**config.mk**
```make
export PLATFORM = ihp-sg13g2
export DESIGN_NAME = jtag_axil_master_engine
export DESIGN_NICKNAME = d
export VERILOG_FILES = /design/src/rtl/jtag_axil_master_engine.sv
export SDC_FILE = /design/constraint.sdc
export NUM_CORES = 1
export LEC_CHECK = 0
export BUFFER_PORTS_ARGS = -buffer_cell sg13g2_buf_4
export CAP_MARGIN = 20
export CORE_MARGIN = 17
export CORE_UTILIZATION = 49
export CTS_CLUSTER_DIAMETER = 80
export DETAILED_ROUTE_END_ITERATION = 10
export PLACE_DENSITY = 0.82
export SLEW_MARGIN = 20
export SYNTH_ARGS = -nofsm -noshare
export SYNTH_HDL_FRONTEND = slang
export SYNTH_SLANG_ARGS = --single-unit
```
**constraint.sdc**
```tcl
create_clock -name sys_clk -period 2.5 [get_ports sys_clk]
set_input_delay 0.75 -clock sys_clk [delete_from_list [all_inputs] [get_ports sys_clk]]
set_output_delay 0.75 -clock sys_clk [all_outputs]
set_load 0.05 [all_outputs]
```
**src/rtl/jtag_axil_master_engine.sv**
```systemverilog
// AXI4-Lite master engine: turns level-held decoder write/read requests into
// single AXI4-Lite transactions, with completion pulses and a hang timeout.
module jtag_axil_master_engine #(
  parameter int AXI_ADDR_WIDTH = 32,
  parameter int AXI_DATA_WIDTH = 32,
  parameter int TIMEOUT_CYCLES = 1024
) (
  input  logic                          sys_clk,
  input  logic                          sys_resetn,
  input  logic                          axi_write_req,
  input  logic                          axi_read_req,
  input  logic [AXI_ADDR_WIDTH-1:0]     req_addr,
  input  logic [AXI_DATA_WIDTH-1:0]     req_wdata,
  input  logic [AXI_DATA_WIDTH/8-1:0]   req_wstrb,
  output logic                          axi_write_done,
  output logic                          axi_read_done,
  output logic [AXI_DATA_WIDTH-1:0]     read_data_reg,
  output logic [1:0]                    resp_code,
  output logic                          timeout_flag,
  output logic                          busy,
  output logic [7:0]                    txn_count,
  output logic [AXI_ADDR_WIDTH-1:0]     m_axi_awaddr,
  output logic [2:0]                    m_axi_awprot,
  output logic                          m_axi_awvalid,
  input  logic                          m_axi_awready,
  output logic [AXI_DATA_WIDTH-1:0]     m_axi_wdata,
  output logic [AXI_DATA_WIDTH/8-1:0]   m_axi_wstrb,
  output logic                          m_axi_wvalid,
  input  logic                          m_axi_wready,
  input  logic [1:0]                    m_axi_bresp,
  input  logic                          m_axi_bvalid,
  output logic                          m_axi_bready,
  output logic [AXI_ADDR_WIDTH-1:0]     m_axi_araddr,
  output logic [2:0]                    m_axi_arprot,
  output logic                          m_axi_arvalid,
  input  logic                          m_axi_arready,
  input  logic [AXI_DATA_WIDTH-1:0]     m_axi_rdata,
  input  logic [1:0]                    m_axi_rresp,
  input  logic                          m_axi_rvalid,
  output logic                          m_axi_rready
);

  localparam int TW = (TIMEOUT_CYCLES > 1) ? $clog2(TIMEOUT_CYCLES) : 1;
  localparam logic [TW-1:0] TIMER_LAST = TW'((TIMEOUT_CYCLES > 1) ? TIMEOUT_CYCLES - 1 : 0);
  localparam bit TIMEOUT_EN = (TIMEOUT_CYCLES > 0);

  typedef enum logic [2:0] {
    IDLE, WR, WR_RESP, RD_ADDR, RD_DATA, DONE, RELEASE
  } state_t;

  state_t        state_reg;
  logic [TW-1:0] timer_reg;
  logic          expired;
  logic          aw_ok;
  logic          w_ok;

  // Timer holds the number of cycles already spent in the active states, so
  // the abort lands on the TIMEOUT_CYCLES-th cycle after accept.
  assign expired = TIMEOUT_EN && (timer_reg == TIMER_LAST);
  // In WR a dropped valid means that channel was already accepted.
  assign aw_ok   = !m_axi_awvalid || m_axi_awready;
  assign w_ok    = !m_axi_wvalid  || m_axi_wready;

  assign m_axi_awprot = 3'b000;
  assign m_axi_arprot = 3'b000;

  always_ff @(posedge sys_clk or negedge sys_resetn) begin
    if (!sys_resetn) begin
      state_reg      <= IDLE;
      timer_reg      <= '0;
      axi_write_done <= 1'b0;
      axi_read_done  <= 1'b0;
      read_data_reg  <= '0;
      resp_code      <= 2'b00;
      timeout_flag   <= 1'b0;
      busy           <= 1'b0;
      txn_count      <= 8'd0;
      m_axi_awaddr   <= '0;
      m_axi_awvalid  <= 1'b0;
      m_axi_wdata    <= '0;
      m_axi_wstrb    <= '0;
      m_axi_wvalid   <= 1'b0;
      m_axi_bready   <= 1'b0;
      m_axi_araddr   <= '0;
      m_axi_arvalid  <= 1'b0;
      m_axi_rready   <= 1'b0;
    end else begin
      axi_write_done <= 1'b0;
      axi_read_done  <= 1'b0;
      if (state_reg inside {WR, WR_RESP, RD_ADDR, RD_DATA}) begin
        timer_reg <= timer_reg + 1'b1;
      end
      case (state_reg)
        IDLE: begin
          if (axi_write_req) begin
            m_axi_awaddr  <= req_addr;
            m_axi_wdata   <= req_wdata;
            m_axi_wstrb   <= req_wstrb;
            m_axi_awvalid <= 1'b1;
            m_axi_wvalid  <= 1'b1;
            timer_reg     <= '0;
            busy          <= 1'b1;
            state_reg     <= WR;
          end else if (axi_read_req) begin
            m_axi_araddr  <= req_addr;
            m_axi_arvalid <= 1'b1;
            timer_reg     <= '0;
            busy          <= 1'b1;
            state_reg     <= RD_ADDR;
          end
        end
        WR: begin
          if (aw_ok && w_ok) begin
            m_axi_awvalid <= 1'b0;
            m_axi_wvalid  <= 1'b0;
            m_axi_bready  <= 1'b1;
            state_reg     <= WR_RESP;
          end else if (expired) begin
            m_axi_awvalid  <= 1'b0;
            m_axi_wvalid   <= 1'b0;
            resp_code      <= 2'b11;
            timeout_flag   <= 1'b1;
            axi_write_done <= 1'b1;
            state_reg      <= DONE;
          end else begin
            if (m_axi_awready) m_axi_awvalid <= 1'b0;
            if (m_axi_wready)  m_axi_wvalid  <= 1'b0;
          end
        end
        WR_RESP: begin
          if (m_axi_bvalid) begin
            resp_code      <= m_axi_bresp;
            m_axi_bready   <= 1'b0;
            axi_write_done <= 1'b1;
            state_reg      <= DONE;
          end else if (expired) begin
            resp_code      <= 2'b11;
            timeout_flag   <= 1'b1;
            m_axi_bready   <= 1'b0;
            axi_write_done <= 1'b1;
            state_reg      <= DONE;
          end
        end
        RD_ADDR: begin
          if (m_axi_arready) begin
            m_axi_arvalid <= 1'b0;
            m_axi_rready  <= 1'b1;
            state_reg     <= RD_DATA;
          end else if (expired) begin
            m_axi_arvalid <= 1'b0;
            resp_code     <= 2'b11;
            timeout_flag  <= 1'b1;
            axi_read_done <= 1'b1;
            state_reg     <= DONE;
          end
        end
        RD_DATA: begin
          if (m_axi_rvalid) begin
            read_data_reg <= m_axi_rdata;
            resp_code     <= m_axi_rresp;
            m_axi_rready  <= 1'b0;
            axi_read_done <= 1'b1;
            state_reg     <= DONE;
          end else if (expired) begin
            m_axi_rready  <= 1'b0;
            resp_code     <= 2'b11;
            timeout_flag  <= 1'b1;
            axi_read_done <= 1'b1;
            state_reg     <= DONE;
          end
        end
        DONE: begin
          txn_count <= txn_count + 8'd1;
          state_reg <= RELEASE;
        end
        RELEASE: begin
          // A request still held from the finished transaction must not re-issue.
          if (!axi_write_req && !axi_read_req) begin
            busy      <= 1'b0;
            state_reg <= IDLE;
          end
        end
        default: state_reg <= IDLE;
      endcase
    end
  end

endmodule

```
**ihp-sg13g2_excerpts/config.mk**
```make
# Excerpt of ihp-sg13g2/config.mk
# The design's config.mk overrides what is set with ?=.
export DONT_USE_CELLS += \
sg13g2_lgcp_1 \
sg13g2_sighold \
sg13g2_slgcp_1 \
sg13g2_dfrbp_2
export CORE_MARGIN ?= 17.5
export PLACE_DENSITY ?= 0.65
export MIN_ROUTING_LAYER    ?= Metal2
export MAX_ROUTING_LAYER    ?= Metal5
```
**ihp-sg13g2_excerpts/tech.lef**
```lef
# Excerpt of ihp-sg13g2/lef/sg13g2_tech.lef
LAYER Metal1
  TYPE ROUTING ;
  DIRECTION HORIZONTAL ;
  PITCH 0.42 ;
  WIDTH 0.16 ;
END Metal1
LAYER Metal2
  TYPE ROUTING ;
  DIRECTION VERTICAL ;
  PITCH 0.48 ;
  WIDTH 0.20 ;
END Metal2
LAYER Metal3
  TYPE ROUTING ;
  DIRECTION HORIZONTAL ;
  PITCH 0.42 ;
  WIDTH 0.20 ;
END Metal3
LAYER Metal4
  TYPE ROUTING ;
  DIRECTION VERTICAL ;
  PITCH 0.48 ;
  WIDTH 0.20 ;
END Metal4
LAYER Metal5
  TYPE ROUTING ;
  DIRECTION HORIZONTAL ;
  PITCH 0.42 ;
  WIDTH 0.20 ;
END Metal5
# Excerpt of ihp-sg13g2/lef/sg13g2_stdcell.lef
SITE CoreSite
  CLASS CORE ;
  SIZE 0.48 BY 3.78 ;
END CoreSite
```
**ihp-sg13g2_excerpts/setRC.tcl**
```tcl
# Excerpt of ihp-sg13g2/setRC.tcl
# Resistance in kohm and capacitance in pF, per um of wire. Final timing uses extracted values instead.
set_layer_rc -layer Metal2 -resistance 2.53519E-03 -capacitance 1.69121E-04
set_layer_rc -layer Metal3 -resistance 1.54329E-03 -capacitance 1.82832E-04
set_layer_rc -layer Metal4 -resistance 6.31424E-04 -capacitance 1.66454E-04
set_layer_rc -layer Metal5 -resistance 6.84051E-04 -capacitance 8.57431E-05
set_wire_rc -signal -resistance 2.07259E-03 -capacitance 1.73072E-04
set_wire_rc -clock -resistance 2.48603E-03 -capacitance 1.44812E-04
```
**ihp-sg13g2_excerpts/cells.lib**
```liberty
/* Parts of the Liberty data used for synthesis and timing (excerpt, values as in the source). It
   holds, for a selection of cell families, the type with the most total area after synthesis of the
   first run. Some cells of the worst setup path after layout of the first run are included. Delay
   tables are given for some arcs of that path, cut to the rows and columns near its slews and
   loads. The other tables are samples, cut to their first index points. Everything else is left
   out. */
/* ihp-sg13g2/lib/sg13g2_stdcell_typ_1p20V_25C.lib */
library (sg13g2_stdcell_typ_1p20V_25C) {
  delay_model : table_lookup;
  capacitive_load_unit (1,pf);
  leakage_power_unit : "1pW";
  time_unit : "1ns";
  voltage_unit : "1V";
  input_threshold_pct_fall : 50;
  input_threshold_pct_rise : 50;
  nom_temperature : 25;
  nom_voltage : 1.2;
  output_threshold_pct_fall : 50;
  output_threshold_pct_rise : 50;
  slew_lower_threshold_pct_fall : 20;
  slew_lower_threshold_pct_rise : 20;
  slew_upper_threshold_pct_fall : 80;
  slew_upper_threshold_pct_rise : 80;
  operating_conditions (sg13g2_stdcell_typ_1p20V_25C) {
    process : 1;
    temperature : 25;
    voltage : 1.2;
  }
  lu_table_template (TIMING_DELAY_7x7ds1) {
    variable_1 : input_net_transition;
    variable_2 : total_output_net_capacitance;
  }
  power_lut_template (passive_POWER_7x1ds1) {
    variable_1 : input_transition_time;
  }
  cell (sg13g2_buf_4) {
    area : 14.5152;
    pin (X) {
      direction : "output";
      function : "A";
      timing () {
        related_pin : "A";
        timing_sense : positive_unate;
        timing_type : combinational;
        cell_rise (TIMING_DELAY_7x7ds1) {
          index_1 ("0.0186, 0.0966, 0.174, 0.3294");
          index_2 ("0.001, 0.0936, 0.156");
          values ( \
            "0.0708627, 0.146472, 0.190494", \
            "0.112562, 0.189354, 0.233147", \
            "0.142069, 0.221334, 0.264958", \
            "0.186016, 0.270647, 0.313167" \
          );
        }
      }
    }
    pin (A) {
      direction : "input";
      capacitance : 0.00370215;
    }
  }
  cell (sg13g2_buf_8) {
    area : 23.5872;
    cell_leakage_power : 692.69;
    pin (X) {
      direction : "output";
      function : "A";
    }
    pin (A) {
      direction : "input";
      capacitance : 0.00856578;
    }
  }
  cell (sg13g2_dfrbpq_1) {
    area : 48.9888;
    cell_leakage_power : 510.516;
    pin (Q) {
      direction : "output";
      function : "IQ";
      timing () {
        related_pin : "CLK";
        timing_sense : non_unate;
        timing_type : rising_edge;
        cell_rise (TIMING_DELAY_7x7ds1) {
          index_1 ("0.0186, 0.0966");
          index_2 ("0.001, 0.0234, 0.039, 0.0648");
          values ( \
            "0.156312, 0.221556, 0.264872, 0.336742", \
            "0.193883, 0.259702, 0.303134, 0.374646" \
          );
        }
      }
    }
    pin (CLK) {
      direction : "input";
      capacitance : 0.00276968;
      internal_power () {
        rise_power (passive_POWER_7x1ds1) {
          index_1 ("0.0186, 0.0966");
          values ( \
            "0.0110468, 0.0106605" \
          );
        }
      }
    }
    pin (D) {
      direction : "input";
      capacitance : 0.00141962;
    }
    pin (RESET_B) {
      direction : "input";
      capacitance : 0.00508666;
    }
    ff (IQ,IQN) {
      clear : "RESET_B'";
      clocked_on : "CLK";
      next_state : "D";
    }
  }
  cell (sg13g2_mux2_1) {
    area : 18.144;
    cell_leakage_power : 246.339;
    pin (X) {
      direction : "output";
      function : "(!S*A0)+(S*A1)";
    }
    pin (A0) {
      direction : "input";
      capacitance : 0.00278055;
    }
    pin (A1) {
      direction : "input";
      capacitance : 0.00288461;
    }
    pin (S) {
      direction : "input";
      capacitance : 0.00505031;
    }
  }
  cell (sg13g2_nor2_1) {
    area : 7.2576;
    cell_leakage_power : 82.9235;
    pin (Y) {
      direction : "output";
      function : "!(A+B)";
    }
    pin (A) {
      direction : "input";
      capacitance : 0.00304068;
    }
    pin (B) {
      direction : "input";
      capacitance : 0.00291906;
    }
  }
  cell (sg13g2_o21ai_1) {
    area : 9.072;
    cell_leakage_power : 126.64;
    pin (Y) {
      direction : "output";
      function : "!((A1+A2)*B1)";
    }
    pin (A1) {
      direction : "input";
      capacitance : 0.00337155;
    }
    pin (A2) {
      direction : "input";
      capacitance : 0.0033406;
    }
    pin (B1) {
      direction : "input";
      capacitance : 0.00320963;
    }
  }
}
```
Word-level counts from Yosys, hierarchy flattened. Index checks and enable logic that the tools add are counted. Widths: inputs -> output; s select.

Register bits: 164. Input bits: 113.

$add $sub $neg: 2. Eq/ne operators: 23. Multiplexer cells: 55. Bitwise operators: 1. Reductions and logical operators: 27.

Operator list (number): $mux 10 (4); $mux 1 (27); $mux 3 (8); $pmux 3 s7 (1); $reduce_and 3->1 (7); $ne 2x2->1 const B (9); $pmux 1 s2 (8); $ne 3x3->1 const B (4); $add 10x1->10 const B (1); $eq 10x10->1 const B (1); $mux 2 (5); $reduce_bool 2->1 (5); $eq 3x3->1 const B (3); $add 8x1->8 const B (1); $ne 4x3->1 const B (2); $pmux 2 s4 (1); $eq 3x2->1 const B (2); $reduce_and 2->1 (3); $reduce_and 5->1 (1); $logic_not 1->1 (4); $pmux 1 s4 (1); $reduce_and 4->1 (1); $reduce_bool 4->1 (1); $eq 3x1->1 const B (1); 5 further kinds (7).

Logic depth before layout (Yosys ltp). Gate-level depths: netlist of the first run.

Word-level depth: 6. Mapped depth: 8.

Least setup slack after synthesis of the first run. Ideal clock, no wire load.

Path kind: input to register. Start point: in m_axi_awready. End point: reg state_reg[0]. Data arrival time: 1.208 ns. Required time: 2.372 ns. Setup slack: 1.164 ns. Stages: 5. Path buffers: 1. Path through: inv_1 -> a22oi_1 -> buf_1 -> mux4_1 -> o21ai_1.

Cells in the longest elaborated chain, start to end: 4.

RTL lines: from (decl) (line 25) `input logic m_axi_awready,`; $logic_or 1x1->1 (line 61) `assign aw_ok = !m_axi_awvalid || m_axi_awready;`; $logic_and 1x1->1 (line 113) `if (aw_ok && w_ok) begin`; $mux 3 (line 113); $pmux 3 s7 (line 93) `case (state_reg)`; to (signal assigned) (line 69) `state_reg <= IDLE;`; to (signal assigned) (line 103) `state_reg <= WR;`; to (signal assigned) (line 117) `state_reg <= WR_RESP;`; to (decl) (line 51) `state_t state_reg;`.

No other way between the ends. A chain may end at the register's enable or synchronous reset.

Worst setup path in the final report of the first run.
Start point: reg m_axi_awaddr[0]. End point: out m_axi_awaddr[0].

RTL lines: from (decl) (line 22) `output logic [AXI_ADDR_WIDTH-1:0] m_axi_awaddr,`; from (signal assigned) (line 96) `m_axi_awaddr <= req_addr;`.

No word-level cell between the ends.

The excerpt's cells in the synthesized netlist of the first run.
Cells by type: dfrbpq_1 (number 164, area 8034.2 um^2); mux2_1 (number 132, area 2395.0 um^2); buf_8 (number 14, area 330.2 um^2); o21ai_1 (number 16, area 145.2 um^2); buf_4 (number 9, area 130.6 um^2); nor2_1 (number 16, area 116.1 um^2); types not in the excerpt (26) (number 127, area 1289.7 um^2); total (number 478, area 12441.0 um^2).

Cell delays on the worst setup path of the routed design of the first run. Loads are pin plus wire capacitance. Wire resistance can move a delay away from a plain table lookup.

Path kind: register to output. Clock arrival at the launching flip-flop: 0.3666 ns.

Arcs: dfrbpq_1 (timing arc CLK to Q, transitions rise to rise, wire delay to the input 0.0000 ns, input transition 0.0280 ns, fanout 2, load 0.0247 pF, arc delay 0.2295 ns, arrival at the output 0.5961 ns); buf_4 (timing arc A to X, transitions rise to rise, wire delay to the input 0.0007 ns, input transition 0.1063 ns, fanout 1, load 0.0536 pF, arc delay 0.1595 ns, arrival at the output 0.7564 ns).

Data arrival time: 0.7572 ns. Required time: 1.7500 ns. Setup slack: 0.9928 ns.

==> flow_summary.json, run 1 <==
{
  "cts_setup_buffers": 0,
  "place_inst": 768,
  "hold_violations": 0,
  "syn_inst": 478,
  "period_share": 0.6029,
  "power-per-cell-area_nw_per_um2": 763.9,
  "postCtsHoldBufs": 0,
  "drv_cap": 0,
  "final_cell_mix": "263 x buf_4, 164 x dfrbpq_1, 132 x mux2_1, 55 x buf_1, 33 x buf_8",
  "viasPerCell": 6.037,
  "wirelength_mm": 29.17,
  "period_minus_slack_ns": 1.507,
  "fin_nets": 932,
  "crit_slowest_cell": "dfrbpq_1",
  "final_common_cell": "buf_4",
  "drt_iter0_markers": 293,
  "grt_max_degree": 17,
  "clockBufferDepth": 3,
  "die-area_um2": 37380,
  "cts-root-buf": "buf_8",
  "cp-start-kind": "register",
  "syn_avg_cell_area_um2": 26.03,
  "grt_usage": 0.1016,
  "slew_violations": 0,
  "slew_headroom": 0.8451,
  "place.port_buffers": 263,
  "drive_gt1_frac": 0.3910,
  "max_freq_mhz": 663.5,
  "nWellTaps": 0,
  "use_metal2": 0.2518,
  "cpLargestDelayFamily": "flip-flops",
  "wl_per_cell_um": 35.53,
  "worstPathRequired_ns": 1.75,
  "antenna_found_initial": 0,
  "busiest_layer": "Metal2",
  "crit_buf_inv": 1,
  "syn-cell-area_um2": 12440,
  "setup_viol": 0,
  "core-area_um2": 24620,
  "post-route-util": 0.7182,
  "arrival_ns": 0.76,
  "yosys_register_bits": 164,
  "drv_fanout": 1,
  "syn_to_final_growth_pct": 42.15,
  "drc": 0,
  "ir_drop_mv": 5.330,
  "status": "complete, but fails checks",
  "cpPeakStageDelay_ns": 0.23,
  "firstDrtPassIters": 4,
  "cts.clk_slew.worst_paths_ns": 0.03,
  "finClkSkew_ns": 0.007181,
  "ys_warn_count": 1,
  "ys_seq_area_frac": 0.6458,
  "ys_types": 32,
  "n_antenna_cell": 0,
  "rsz0062_at_grt": "false",
  "grtUsagemetal4": 0,
  "fp-row-count": 41,
  "grt_overflow": 0,
  "path_class": "register to output port",
  "dieHeight_um": 193.3,
  "dp_hpwl_mm": 22.82,
  "clock-sinks": 164,
  "routed-via-count": 4956,
  "worstPathCellList": "buf_4",
  "grt_pass1_vias": 5368,
  "clock_latency_ns": 0.37,
  "setup.worst_path.end_class": "output port",
  "power.leakage_nw": 623.5,
  "grt_pass1_wl_mm": 42.31,
  "fillers": 979,
  "antenna_left": 0,
  "worst_slew_pin_slew_ns": 0.3883,
  "numCtsBuffers": 49,
  "gp_congestion": 0.5639,
  "die_x_um": 193.3,
  "ioPinCount": 270,
  "htree_num_levels": 5,
  "synth_ff_type": "dfrbpq_1",
  "cp_max_fo": 2,
  "total_power_mw": 13.51,
  "start_util": 0.5053,
  "metal3_usage": 0.1639,
  "hold_path.class": "register to register",
  "whs_ns": 0.2976,
  "cts_tree": "built",
  "violations": "fanout limit",
  "setup-tns-final_ns": 0,
  "post_cts_resized": 0,
  "instances_no_fill": 821
}
## final timing paths
kind,endpoint,from,depth (start not counted),slack (ns)
setup / recovery,m_axi_awaddr[0],m_axi_awaddr[0]$_DFFE_PN0P_,1,0.99
hold / removal,timeout_flag$_DFFE_PN0P_,timeout_flag$_DFFE_PN0P_,1,0.30
setup reg to reg,m_axi_araddr[9]$_DFFE_PN0P_,state_reg[1]$_DFFE_PN0P_,5,1.04
hold reg to reg,timeout_flag$_DFFE_PN0P_,timeout_flag$_DFFE_PN0P_,1,0.30
max in group asynchronous,m_axi_araddr[19]$_DFFE_PN0P_,sys_resetn,4,1.10
min in group asynchronous,read_data_reg[27]$_DFFE_PN0P_,sys_resetn,2,0.76
## area by class of cell
class / count / area, µm² / area share
Clock buffer: 49 / 1504 / 0.08505
Clock inverter: 4 / 21.77 / 0.001231
Inverter: 11 / 59.88 / 0.003386
Multi-Input combinational cell: 268 / 3796 / 0.2146
Sequential cell: 164 / 8034 / 0.4543
Tie cell: 6 / 43.55 / 0.002462
Timing Repair Buffer: 319 / 4226 / 0.2389
## cells in the mapped netlist (7+ instances only)
library cell,instances,area share
inv_1,11,0.0048
dfrbpq_1,164,0.65
o21ai_1,16,0.012
nand2_1,12,0.0070
a21oi_1,11,0.0080
buf_8,14,0.027
xor2_1,7,0.0082
xnor2_1,8,0.0093
mux2_1,132,0.19
nor2_1,16,0.0093
nand2b_1,7,0.0051
a22oi_1,8,0.0070
nand3_1,11,0.0080
buf_1,9,0.0053
buf_4,9,0.011
## through the flow
step           cell area [µm²]  worst slack (ns)
2_1_floorplan            12480             1.164
5_1_grt                  17690            0.9466
3_5_place_dp             16160            0.7094
6_report                 17690            0.9928
3_3_place_gp             16160            0.7614
4_1_cts                  17690            0.9796
## kinds of logic after synthesis
| family | after synthesis | synth area share |
|---|---|---|
| xor+xnor | 15 | 0.01750 |
| simple gates | 78 | 0.05732 |
| compound gates | 41 | 0.03308 |
| other cells | 1 | 0.0005834 |
| flops | 164 | 0.6458 |
| mux | 134 | 0.1972 |
| buf+inv | 45 | 0.04856 |
## metal layers
metal / part of all wire / wire length, µm
Metal2: 0.53 / 15490
Metal3: 0.45 / 13200
Metal4: 0.016 / 479
Metal5: 0.00010 / 3
## power breakdown
part	switching [mW]	internal [mW]
registers	0.547	5.23
logic	2.92	2.07
clock network	0.846	1.90
total	4.31	9.20
Power figures use the tool's default switching activity.
==> run 2: changes to the inputs <==
==> constraint.sdc (replaced) <==
create_clock -name sys_clk -period 1.5 [get_ports sys_clk]
set_input_delay 0.45 -clock sys_clk [delete_from_list [all_inputs] [get_ports sys_clk]]
set_output_delay 0.45 -clock sys_clk [all_outputs]
set_load 0.05 [all_outputs]
==> run 2 against run 1 <==
The run still ends with fanout limit unresolved; setup slack got worse by 0.85 ns; global-route usage is essentially flat; sequential power grew 67%; final cell count up 1.6%; combinational power is 67% higher; routed wire length grew 0.26%; largest power group unchanged.
==> flow_summary.json, run 2 (same netlist as run 1, synthesis figures left out) <==
{
  "ioPinCount": 270,
  "drc": 0,
  "place.port_buffers": 263,
  "place_inst": 781,
  "wirelength_mm": 29.25,
  "antenna_found_initial": 0,
  "start_util": 0.5053,
  "clock_latency_ns": 0.37,
  "cts_tree": "built",
  "violations": "fanout limit",
  "setup-tns-final_ns": 0,
  "cts.clk_slew.worst_paths_ns": 0.03,
  "dp_hpwl_mm": 22.63,
  "gp_congestion": 0.5840,
  "drv_fanout": 1,
  "fp-row-count": 41,
  "cp_max_fo": 8,
  "htree_num_levels": 5,
  "fillers": 933,
  "final_cell_mix": "267 x buf_4, 164 x dfrbpq_1, 132 x mux2_1, 55 x buf_1, 35 x buf_8",
  "fin_nets": 945,
  "grt_max_degree": 17,
  "setup_viol": 0,
  "syn_to_final_growth_pct": 43.50,
  "antenna_left": 0,
  "worstPathRequired_ns": 1.74,
  "drive_gt1_frac": 0.4005,
  "firstDrtPassIters": 4,
  "numCtsBuffers": 49,
  "clock-sinks": 164,
  "cp-start-kind": "register",
  "instances_no_fill": 834,
  "slew_headroom": 0.8785,
  "period_minus_slack_ns": 1.362,
  "postCtsHoldBufs": 0,
  "drt_iter0_markers": 206,
  "status": "complete, but fails checks",
  "wl_per_cell_um": 35.07,
  "finClkSkew_ns": 0.005437,
  "wl_metal2_mm": 15.94,
  "setup.worst_path.end_class": "register",
  "rsz0062_at_grt": "false",
  "cts-root-buf": "buf_8",
  "drv_cap": 0,
  "path_class": "register to register",
  "dr_wl_metal3_mm": 13.05,
  "period_share": 0.9077,
  "clockBufferDepth": 3,
  "routed-via-count": 4884,
  "die-area_um2": 37380,
  "final_common_cell": "buf_4",
  "dr_wl_metal4_um": 254,
  "grt_pass1_vias": 5384,
  "max_freq_mhz": 734.4,
  "power.leakage_nw": 620.1,
  "grt_usage": 0.1017,
  "hold_violations": 0,
  "slew_violations": 0,
  "grt_overflow": 0,
  "dieHeight_um": 193.3,
  "die_x_um": 193.3,
  "arrival_ns": 1.60,
  "grt_pass1_wl_mm": 42.68,
  "post_cts_resized": 0,
  "ir_drop_mv": 6.633,
  "worst_slew_pin_slew_ns": 0.3045,
  "nWellTaps": 0,
  "hold_path.class": "primary input to register",
  "viasPerCell": 5.856,
  "cts_setup_buffers": 0,
  "n_antenna_cell": 0,
  "core-area_um2": 24620,
  "power-per-cell-area_nw_per_um2": 1265
}
-- run 2: layout make-up --
cell class,instances,area [µm²],share of cell area
Sequential cell,164,8034,0.4500
Timing Repair Buffer,332,4394,0.2461
Inverter,11,59.88,0.003354
Tie cell,6,43.55,0.002439
Clock buffer,49,1504,0.08425
Multi-Input combinational cell,268,3796,0.2126
Clock inverter,4,21.77,0.001220
-- run 2: per-layer routing --
layer | up-vias | track usage | part of all wire
Metal1 | 2509 | - | -
Metal2 | 2331 | 0.2543 | 0.54
Metal3 | 44 | 0.1615 | 0.45
Metal4 | 0 | 0.0009514 | 0.0087
Metal5 | - | 0 | 0
-- run 2: per-stage QoR --
stage               setup slack [ns]  utilization  total power [mW]  hold slack [ns]  cell area (µm²)
CTS                           0.1329       0.7251             22.68           0.2521            17850
finish                        0.1384       0.7251             22.59           0.2750            17850
global placement              0.1685       0.6631             17.79           0.2820            16330
detailed placement            0.1389       0.6631             17.95           0.2877            16330
global route                 0.08030       0.7251             23.34           0.2421            17850
floorplan                     0.4122            -             14.76           0.3119            12480
-- run 2: worst paths after layout --
| check | from | endpoint | slack [ns] | cells past startpoint |
|---|---|---|---|---|
| hold / removal | req_wdata[12] | m_axi_wdata[12]$_DFFE_PN0P_ | 0.27 | 2 |
| max in group asynchronous | sys_resetn | m_axi_awaddr[31]$_DFFE_PN0P_ | 0.59 | 4 |
| setup / recovery | state_reg[0]$_DFFE_PN0P_ | m_axi_wdata[22]$_DFFE_PN0P_ | 0.14 | 6 |
| setup reg to reg | state_reg[0]$_DFFE_PN0P_ | m_axi_wdata[22]$_DFFE_PN0P_ | 0.14 | 6 |
| hold reg to reg | txn_count[7]$_DFFE_PN0P_ | txn_count[7]$_DFFE_PN0P_ | 0.29 | 1 |
| min in group asynchronous | sys_resetn | m_axi_awaddr[13]$_DFFE_PN0P_ | 0.30 | 1 |
-- run 2: where the power goes --
part	internal [mW]	switching (mW)
Clock	3.17	1.43
Sequential	8.71	0.931
Combinational	3.50	4.85
Total	15.4	7.21
-- run 2: worst max-delay path: stages (launching register included) --
cell,delay [ns]
dfrbpq_1,0.24
or2_1,0.17
nor2_2,0.11
nand2_1,0.20
buf_4,0.16
buf_1,0.17
mux2_1,0.19
==> run 3: changes to the inputs <==
--- a/config.mk
+++ b/config.mk
@@ -11,6 +11,7 @@
 export CORE_UTILIZATION = 49
 export CTS_CLUSTER_DIAMETER = 80
 export DETAILED_ROUTE_END_ITERATION = 10
+export MAX_ROUTING_LAYER = Metal4
 export PLACE_DENSITY = 0.82
 export SLEW_MARGIN = 20
 export SYNTH_ARGS = -nofsm -noshare
==> run 3 against run 2 <==
The run still ends with fanout limit unresolved; total power hardly changed; global-route usage is 3.9 points higher; routed wire length hardly changed; maximum frequency is 0.37% lower; setup slack worse by 0.0050 ns; clock skew is 0.00095 ns higher; via count is 0.74% higher; sequential power hardly changed; first-iteration DRC count is 3.4% higher; highest routed layer unchanged.
==> flow_summary.json, run 3 (same netlist as run 1, synthesis figures left out) <==
{
  "drive_gt1_frac": 0.4005,
  "numCtsBuffers": 49,
  "post_cts_resized": 0,
  "final.setup.worst_slack_ns": 0.1333,
  "syn_to_final_growth_pct": 43.50,
  "core-area_um2": 24620,
  "drc": 0,
  "period_minus_slack_ns": 1.367,
  "cts-root-buf": "buf_8",
  "cp_max_fo": 8,
  "wl_metal2_mm": 15.97,
  "die-area_um2": 37380,
  "ir_drop_mv": 6.611,
  "fin_nets": 945,
  "routed-via-count": 4920,
  "postCtsHoldBufs": 0,
  "finClkSkew_ns": 0.006385,
  "final_common_cell": "buf_4",
  "dr_wl_metal3_mm": 13.01,
  "hold_path.class": "primary input to register",
  "drt_iter0_markers": 213,
  "max_freq_mhz": 731.7,
  "nWellTaps": 0,
  "worst_slew_pin_slew_ns": 0.3060,
  "wirelength_mm": 29.27,
  "cts_tree": "built",
  "arrival_ns": 1.61,
  "grt_max_degree": 17,
  "dr_wl_metal4_um": 290,
  "firstDrtPassIters": 4,
  "dpl_worst_slack_ns": 0.1389,
  "n_antenna_cell": 0,
  "fp-row-count": 41,
  "ioPinCount": 270,
  "grt_usage": 0.1409,
  "drv_fanout": 1,
  "setup-tns-final_ns": 0,
  "grt_pass1_vias": 5390,
  "setup.worst_path.end_class": "register",
  "rsz0062_at_grt": "false",
  "clock_latency_ns": 0.37,
  "dp_hpwl_mm": 22.63,
  "slew_violations": 0,
  "clockBufferDepth": 3,
  "path_class": "register to register",
  "cts_setup_buffers": 0,
  "grt_overflow": 0,
  "reg2reg_setup_slack_ns": 0.13,
  "die_x_um": 193.3,
  "gp_congestion": 0.7370,
  "power.leakage_nw": 620.1,
  "fillers": 933,
  "antenna_left": 0,
  "place.port_buffers": 263,
  "post-route-util": 0.7251,
  "grt_pass1_wl_mm": 42.85,
  "viasPerCell": 5.899,
  "final_cell_mix": "267 x buf_4, 164 x dfrbpq_1, 132 x mux2_1, 55 x buf_1, 35 x buf_8",
  "hold_violations": 0,
  "start_util": 0.5053,
  "htree_num_levels": 5,
  "dieHeight_um": 193.3,
  "worstPathRequired_ns": 1.74,
  "period_share": 0.9111,
  "clock-sinks": 164,
  "drv_cap": 0,
  "wl_per_cell_um": 35.09,
  "cp-start-kind": "register",
  "power-per-cell-area_nw_per_um2": 1265,
  "status": "complete, but fails checks",
  "violations": "fanout limit",
  "antenna_found_initial": 0,
  "whs_ns": 0.2745,
  "setup_viol": 0,
  "cts.clk_slew.worst_paths_ns": 0.03,
  "slew_headroom": 0.8780
}
==> run 3: power breakdown <==
group / switching, mW / internal (mW)
registers: 0.930 / 8.71
logic: 4.85 / 3.50
clock network: 1.43 / 3.17
total: 7.21 / 15.4
==> run 3: metal layers <==
layer | vias up | track usage | share of wire
Metal5 | - | - | 0
Metal4 | 0 | 0.0009514 | 0.0099
Metal3 | 57 | 0.1609 | 0.44
Metal2 | 2351 | 0.2556 | 0.55
Metal1 | 2512 | - | -
==> run 3: worst max-delay path, stage by stage, from the launching register on <==
cell and delay [ns]:
dfrbpq_1 0.24, or2_1 0.17, nor2_2 0.10, nand2_1 0.20
buf_4 0.17, buf_1 0.17, mux2_1 0.19
==> run 3: cell type report <==
cell class	count	area [µm²]	share of cell area
sequential	164	8034	0.4500
clock inverter	4	21.77	0.001220
tie	6	43.55	0.002439
multi-input combinational	268	3796	0.2126
clock buffer	49	1504	0.08425
timing repair buffer	332	4394	0.2461
inverter	11	59.88	0.003354
==> run 3: worst paths after layout <==
path | startpoint | end | cells after the start
worst max-delay path | state_reg[0]$_DFFE_PN0P_ | m_axi_wdata[22]$_DFFE_PN0P_ | 6
worst min-delay path | req_wdata[12] | m_axi_wdata[12]$_DFFE_PN0P_ | 2
worst max register to register | state_reg[0]$_DFFE_PN0P_ | m_axi_wdata[22]$_DFFE_PN0P_ | 6
worst min register to register | txn_count[7]$_DFFE_PN0P_ | txn_count[7]$_DFFE_PN0P_ | 1
max in group asynchronous | sys_resetn | m_axi_araddr[3]$_DFFE_PN0P_ | 4
min in group asynchronous | sys_resetn | m_axi_awaddr[18]$_DFFE_PN0P_ | 1
==> run 3: stage by stage <==
step | power [mW] | area, µm² | cells
finish | 22.59 | 17850 | 834
CTS | 22.68 | 17850 | 834
floorplan | 14.76 | 12480 | 483
global placement | 17.79 | 16330 | 781
global route | 23.34 | 17850 | 834
detailed placement | 17.95 | 16330 | 781
